### config.mk
export PLATFORM = ihp-sg13g2
export DESIGN_NAME = stream_hash_core
export DESIGN_NICKNAME = d
export VERILOG_FILES = /design/src/rtl/hash_check_pkg.sv /design/src/rtl/stream_hash_core.sv
export SDC_FILE = /design/constraint.sdc
export NUM_CORES = 1
export LEC_CHECK = 0
export ABC_AREA = 1
export BUFFER_PORTS_ARGS = -buffer_cell sg13g2_buf_2
export CAP_MARGIN = 25
export CORE_AREA = 20 20 83 86
export DETAILED_ROUTE_END_ITERATION = 6
export DIE_AREA = 0 0 103 106
export PLACE_DENSITY_LB_ADDON = 0.08
export SYNTH_ARGS = -nofsm -noshare
export SYNTH_HDL_FRONTEND = slang
export SYNTH_SLANG_ARGS = --single-unit
### constraint.sdc
create_clock -name clk -period 1.2 [get_ports clk]
set_input_delay 0.18 -clock clk [delete_from_list [all_inputs] [get_ports clk]]
set_output_delay 0.18 -clock clk [all_outputs]
set_load 0.01 [all_outputs]
### src/rtl/hash_check_pkg.sv
// Shared constants, state encoding and the hash step for the streaming hash checker.
// Used by tt_um_save_buffer_hash_checker and stream_hash_core.
package hash_check_pkg;

  localparam logic [7:0] SEED_DEFAULT = 8'h42;

  typedef enum logic [1:0] {
    ST_IDLE    = 2'd0,
    ST_PAYLOAD = 2'd1,
    ST_DIGEST  = 2'd2
  } state_t;

  // uo_out readback select codes (uio_in[7:6])
  localparam logic [1:0] SEL_HASH     = 2'b00;
  localparam logic [1:0] SEL_PASS_CNT = 2'b01;
  localparam logic [1:0] SEL_FAIL_CNT = 2'b10;
  localparam logic [1:0] SEL_REM      = 2'b11;

  typedef struct packed {
    state_t     state;
    logic [7:0] rem;
    logic [7:0] hash;
  } dbg_t;

  // Mix the byte in, then fold the nibble-swapped value back onto itself.
  function automatic logic [7:0] hash_step(input logic [7:0] h, input logic [7:0] b);
    logic [7:0] m;
    m = h ^ b;
    return m ^ {m[3:0], m[7:4]};
  endfunction

endpackage

### src/rtl/stream_hash_core.sv
// Running 8-bit hash register: reloads INIT on reset or load, advances one byte when en.
// load wins over en so a frame start never mixes in a stale byte.
module stream_hash_core
  import hash_check_pkg::*;
#(
  parameter logic [7:0] INIT = SEED_DEFAULT
) (
  input  logic       clk,
  input  logic       rst_n,
  input  logic       load,
  input  logic       en,
  input  logic [7:0] din,
  output logic [7:0] hash
);

  always_ff @(posedge clk) begin
    if (!rst_n) begin
      hash <= INIT;
    end else if (load) begin
      hash <= INIT;
    end else if (en) begin
      hash <= hash_step(hash, din);
    end
  end

endmodule

==> results by group, run 1 <==
STA
  – Hold WS: 0.236 ns
  – Final setup TNS: 0 ns
  – Setup Viol. Count Final: 0
  – Final WS setup: 0.528 ns
  – Worst-margin pin slew: 0.121 ns
  – Max-fanout violation count: 0
  – Worst slew margin: 0.952
  – Period utilization: 0.560
  – Clock skew: between 0.00004 and 0.00005 ns
  – Fmax: around 1500 MHz
  – Slew Limit Fails: 0
  – Final Hold Vio Count: 0
  – RSZ-0062 raised after global routing: false
  – Minimum clock period: 0.672 ns

Setup path
  – CP Data Required Time: 1.22 ns
  – WP depth: 4
  – Worst path arrival time: 0.69 ns
  – Critical Path Start: hash[1]$_SDFFE_PP1P_
  – Critical-path cell list: xor2_1 > nand2_1 > nand3_1 > a21oi_1
  – R2r startpoint: hash[1]$_SDFFE_PP1P_
  – Crit path max-delay cell type: dfrbpq_1
  – Worst path bufs/invs: 0
  – Worst r2r path cells: 4
  – Slowest stage delay, CP: 0.21 ns
  – Critical path's top delay family: flip-flops
  – CP endpoint kind: flip-flop
  – Crit Path Category: reg -> reg
  – Worst Path Max Fanout: 4
  – Crit start category: flip-flop

Clock network
  – Clk slew on worst S/H paths: 0.04 ns
  – H-tree Lvls: 1
  – Clock Latency Late Sink: 0.14 ns
  – Post CTS Setup Buffer Count: 0
  – Post-CTS sizing: 0
  – Hold_buf cts: 0
  – Clock buffer depth: 2
  – Root Buffer: buf_2
  – CTS tree: built
  – Clk sinks: 6
  – Num CTS Buffers: 3

Placement
  – Pre-CTS setup slack: 0.509 ns
  – IO Port Bufs: 19
  – Post-DP HPWL: 1170 um
  – GPL Wtd Cong: 0.532
  – Area of placed instances: 827 sq um

Finish
  – Max reg flops: 6
  – Final nets: 79
  – Layout overhead on the synthesized area: 35.0%
  – Ant. Diodes: 0
  – Fraction of layout cells with a size suffix above 1: 0.354
  – Most flops, register: hash
  – Regs by FF count: hash: 6 flops
  – Layout fillers: 285
  – Register area: 294 sq um
  – Final Cell Area: 855 sq um
  – Area occupied by multi-input gates: between 300 and 400 sq um

Die
  – Die width: 103 um
  – Tap cell count: 0
  – Die H: 106 um
  – I/O pin count: 20
  – Initial core utilization: 0.168
  – Rows: 16
  – Die area: ~0.011 sq mm
  – Core area: 0.00377 sq mm

Yosys
  – Synth area leaders: dfrbpq_1, xnor2_1, nand2_1
  – Register area share after synthesis: 0.464
  – Count leader, synth: nand2_1
  – Synth Register Bits: 6
  – Cell Area, Synth: 633 sq um
  – Synth top area share: 0.464
  – Yosys Warn Count: 1
  – Post-synth top cells: nand2_1, dfrbpq_1, xnor2_1
  – Area leader, netlist: dfrbpq_1
  – Synthesized instance count: 40
  – Mapped Avg Cell Area: 15.8 sq um
  – Main synth FF type: dfrbpq_1
  – Unique masters post-synth: 11

Routing
  – Vias: 288
  – Post-DRT Antenna Nets: 0
  – WL final: 1380 um
  – Drt via density: 4.43
  – DRT Pass-1 Iters: 3
  – WL per Instance: between 20 and 25 um
  – Starting DRC count in detailed routing: 7
  – Drt drc: 0

Min path
  – Hold_sp: en
  – Worst min-delay path class: in -> reg
  – WHS Path Cells: 2

Global routing
  – Largest net degree at the start of global routing: 8
  – First-pass GRT wire length: between 2000 and 2500 um
  – Initial antenna violation count: 0
  – Grt total ovfl: 0
  – Vias in the first global route: between 300 and 400
  – GRT Total Usage: 0.0190

Status
  – Outcome: finished, final reports clean

Power
  – Lkg Pwr: 182 nW
  – P per Cell Area: 508 mW/mm^2
  – Tot Pwr: 0.434 mW
  – Peak VDD IR: between 2 and 2.5 mV

Flow run
  – Max-Cap Viols: 0
-- cell type report --
cell class                      instances  share of cell area
Clock buffer                            3              0.0318
Multi-Input combinational cell         29               0.359
Inverter                                2              0.0127
Timing Repair Buffer                   19               0.202
Tie cell                                6              0.0510
Sequential cell                         6               0.344
-- kinds of logic after synthesis --
logic type	after synthesis	synth area share
compound gates	6	0.0860
xor+xnor	10	0.229
buf+inv	4	0.0401
flops	6	0.464
other cells	1	0.0115
simple gates	13	0.169
-- metrics by stage --
stage,utilization,instances
2_1_floorplan,-,45
3_3_place_gp,0.219,62
3_5_place_dp,0.219,62
4_1_cts,0.226,65
5_1_grt,0.226,65
6_report,0.226,65
-- cells in the final DEF (no fill, tap or decap), drive strengths merged --
| cell | instances |
|---|---|
| a21oi | 4 |
| buf | 22 |
| dfrbpq | 6 |
| inv | 2 |
| nand2 | 8 |
| nand3 | 4 |
| nor2b | 1 |
| o21ai | 2 |
| tiehi | 6 |
| xnor2 | 6 |
| xor2 | 4 |
-- worst paths after layout --
kind | endpoint | slack (ns)
worst max-delay path | hash[5]$_SDFFE_PP0P_ | 0.53
worst min-delay path | hash[3]$_SDFFE_PP0P_ | 0.24
worst max register to register | hash[5]$_SDFFE_PP0P_ | 0.53
worst min register to register | hash[4]$_SDFFE_PP0P_ | 0.34
-- layer usage --
| metal | track usage | vias to the layer above | wire length [um] |
|---|---|---|---|
| Metal2 | 0.0313 | 113 | 562 |
| Metal1 | - | 175 | - |
| Metal3 | 0.0425 | 0 | 819 |
| Metal4 | 0 | 0 | 0 |
| Metal5 | 0 | - | 0 |
-- where the power goes --
part	total (mW)	internal, mW	switching, mW
registers	0.280	0.274	0.00613
logic	0.0604	0.0318	0.0286
clock network	0.0935	0.0491	0.0443
total	0.434	0.355	0.0790
Note: power is estimated with default switching activity, not from simulation.
==> run 2, diff against run 1 <==
- ABC_AREA: 1 -> 0
- clock period: 1.2 -> 0.8 ns (I/O delays scaled with it)
==> run 2 against run 1 <==
  * Clock power rose by 44%
  * Area after synthesis rose by 15%
  * Via count rose by 17%
  * Power rose by 55%
  * Critical path depth fell by 1
  * Synthesized cell count rose by 13%
==> results by group, run 2 <==
STA
  – Slew Limit Fails: 0 (unchanged)
  – Max-fanout violation count: 0 (unchanged)
  – Minimum clock period: 0.687 ns (was 0.672 ns)
  – Final Hold Vio Count: 0 (unchanged)
  – Worst slew margin: 0.950 (was 0.952)
  – Final setup TNS: 0 ns (unchanged)
  – Worst-margin pin slew: 0.124 ns (was 0.121 ns)
  – Period utilization: 0.859 (was 0.560)
  – Clock skew: 0.00000777 ns (was 0.0000499 ns)
  – RSZ-0062 raised after global routing: false (unchanged)
  – Setup Viol. Count Final: 0 (unchanged)
  – Fmax: 1450 MHz (was 1490 MHz)

Power
  – Switching pwr: 0.115 mW (was 0.0790 mW)
  – Clock power share: 0.200 (was 0.216)
  – Comb power frac: 0.176 (was 0.139)
  – Sequential Power Share: 0.625 (was 0.645)
  – Peak VDD IR: 1.64 mV (was 2.25 mV)
  – P per Cell Area: 695 mW/mm^2 (was 508 mW/mm^2)
  – Lkg Pwr: 176 nW (was 182 nW)
  – Sw Ratio: 0.170 (was 0.182)
  – Int Pwr: 0.559 mW (was 0.355 mW)

Finish
  – Fraction of layout cells with a size suffix above 1: 0.329 (was 0.354)
  – Register area: 294 sq um (unchanged)
  – Ant. Diodes: 0 (unchanged)
  – Final nets: 87 (was 79)
  – Final Cell Area: 969 sq um (was 855 sq um)
  – Core Util, Final: 0.257 (was 0.226)
  – Layout overhead on the synthesized area: 32.5% (was 35.0%)
  – Most common cell after layout, fill and taps aside: buf_2 (unchanged)
  – Most flops, register: hash (unchanged)
  – Layout fillers: 279 (was 285)
  – Max reg flops: 6 (unchanged)
  – Area occupied by multi-input gates: 401 sq um (was 307 sq um)
  – Regs by FF count: hash: 6 flops (unchanged)
  – Most frequent cells in the layout: buf_2, mux2_1 (was buf_2, nand2_1, xnor2_1, dfrbpq_1, tiehi)

Setup path
  – Critical R2R Capture: hash[5]$_SDFFE_PP0P_ (unchanged)
  – Flop2flop setup slack: 0.11 ns (was 0.53 ns)
  – Critical Path Start: hash[1]$_SDFFE_PP1P_ (unchanged)
  – R2r startpoint: hash[1]$_SDFFE_PP1P_ (unchanged)
  – Worst r2r path cells: 3 (was 4)
  – Crit start category: flip-flop (unchanged)
  – Worst Path Max Fanout: 5 (was 4)
  – Crit Path Category: reg -> reg (unchanged)
  – CP Data Required Time: 0.83 ns (was 1.22 ns)
  – CP Capture Point: hash[5]$_SDFFE_PP0P_ (unchanged)
  – Worst path arrival time: 0.71 ns (was 0.69 ns)
  – CP endpoint kind: flip-flop (unchanged)

Routing
  – WL per Instance: 19.6 um (was 21.2 um)
  – WL final: 1430 um (was 1380 um)
  – Vias: 336 (was 288)
  – DRT Pass-1 Iters: 3 (unchanged)
  – Post-DRT Antenna Nets: 0 (unchanged)
  – Drt via density: 4.60 (was 4.43)
  – Drt drc: 0 (unchanged)
  – Starting DRC count in detailed routing: 8 (was 7)

Placement
  – GPL Wtd Cong: 0.542 (was 0.532)
  – IO Port Bufs: 19 (unchanged)
  – Area of placed instances: 942 sq um (was 827 sq um)

Global routing
  – Largest net degree at the start of global routing: 9 (was 8)
  – GRT Total Usage: 0.0199 (was 0.0190)
  – First-pass GRT wire length: 2270 um (was 2000 um)
  – Vias in the first global route: 386 (was 337)
  – Initial antenna violation count: 0 (unchanged)
  – Grt total ovfl: 0 (unchanged)

Die
  – Initial core utilization: 0.194 (was 0.168)
  – Rows: 16 (unchanged)
  – Die width: 103 um (unchanged)
  – Die H: 106 um (unchanged)
  – Die area: 0.0109 sq mm (unchanged)
  – I/O pin count: 20 (unchanged)
  – Core area: 0.00377 sq mm (unchanged)
  – Tap cell count: 0 (unchanged)

Clock network
  – Clk slew on worst S/H paths: 0.04 ns (about the same)
  – Root Buffer: buf_2 (unchanged)
  – Clock buffer depth: 2 (unchanged)
  – Post-CTS sizing: 0 (unchanged)
  – Num CTS Buffers: 3 (unchanged)
  – Clock Latency Late Sink: 0.14 ns (about the same)
  – H-tree Lvls: 1 (unchanged)
  – Clk sinks: 6 (unchanged)
  – Post CTS Setup Buffer Count: 0 (unchanged)
  – Hold_buf cts: 0 (unchanged)
  – CTS tree: built (unchanged)

Yosys
  – Post-synth top cells: mux2_1, dfrbpq_1, nand2_1, nand2b_1 (was nand2_1, dfrbpq_1, xnor2_1)
  – Synth area leaders: dfrbpq_1, mux2_1, xnor2_1 (was dfrbpq_1, xnor2_1, nand2_1)
  – Main synth FF type: dfrbpq_1 (unchanged)
  – Synth Register Bits: 6 (unchanged)
  – Unique masters post-synth: 13 (was 11)
  – Cell Area, Synth: 731 sq um (was 633 sq um)
  – Count leader, synth: mux2_1 (was nand2_1)
  – Yosys Warn Count: 1 (unchanged)
  – Register area share after synthesis: 0.402 (was 0.464)
  – Synthesized instance count: 45 (was 40)
  – Synth top area share: 0.402 (was 0.464)
  – Area leader, netlist: dfrbpq_1 (unchanged)
  – Mapped Avg Cell Area: 16.2 sq um (was 15.8 sq um)

Min path
  – Worst min-delay path class: in -> reg (unchanged)

Status
  – Outcome: finished, final reports clean (unchanged)

Flow run
  – Max-Cap Viols: 0 (unchanged)
run 2: power groups by stage:
| stage | Clock, mW | Sequential [mW] | Combinational [mW] |
|---|---|---|---|
| 6_report | 0.135 | 0.421 | 0.118 |
| 5_1_grt | 0.152 | 0.423 | 0.130 |
| 4_1_cts | 0.142 | 0.421 | 0.120 |
| 3_5_place_dp | 0 | 0.425 | 0.120 |
| 3_3_place_gp | 0 | 0.425 | 0.120 |
| 2_1_floorplan | 0 | 0.426 | 0.0749 |
run 2: worst min-delay path by stage:
stage          cells after the start  slack, ns              endpoint                 start
2_1_floorplan                      2       0.27  hash[3]$_SDFFE_PP0P_                  load
3_3_place_gp                       3       0.37  hash[4]$_SDFFE_PP0P_  hash[4]$_SDFFE_PP0P_
3_5_place_dp                       3       0.37  hash[3]$_SDFFE_PP0P_  hash[3]$_SDFFE_PP0P_
4_1_cts                            4       0.25  hash[4]$_SDFFE_PP0P_                din[0]
5_1_grt                            4       0.26  hash[3]$_SDFFE_PP0P_                din[7]
6_report                           4       0.26  hash[3]$_SDFFE_PP0P_                din[7]
run 2: logic make-up (layout without fill, tap and decap cells):
logic type,after synthesis,in the layout,share of synthesized area
xor+xnor,4,4,0.0794
other cells,1,6,0.00993
buf+inv,3,26,0.0397
compound gates,2,2,0.0248
mux,8,8,0.199
simple gates,21,21,0.246
flops,6,6,0.402
run 2: layout make-up:
cell class                 count  share of cell area
sequential                     6               0.303
clock buffer                   3              0.0281
multi-input combinational     35               0.414
tie                            6              0.0449
timing repair buffer          23               0.210
run 2: stage by stage:
stage	total power, mW	hold slack [ns]	cells	setup WS, ns
4_1_cts	0.684	0.254	73	0.0994
3_5_place_dp	0.545	0.368	70	0.0452
3_3_place_gp	0.545	0.373	70	0.0417
6_report	0.673	0.259	73	0.113
2_1_floorplan	0.501	0.269	50	0.139
5_1_grt	0.704	0.258	73	0.0717
run 2: layer usage:
layer | share of wire | global-route usage | routed length, um
Metal5 | 0 | 0 | 0
Metal4 | 0 | 0 | 0
Metal3 | 0.55 | 0.0355 | 782
Metal2 | 0.45 | 0.0455 | 649
run 2: critical path: stages, from the launching register on:
cell	delay, ns
dfrbpq_1	0.22
nand2b_1	0.09
mux2_1	0.11
mux2_1	0.15
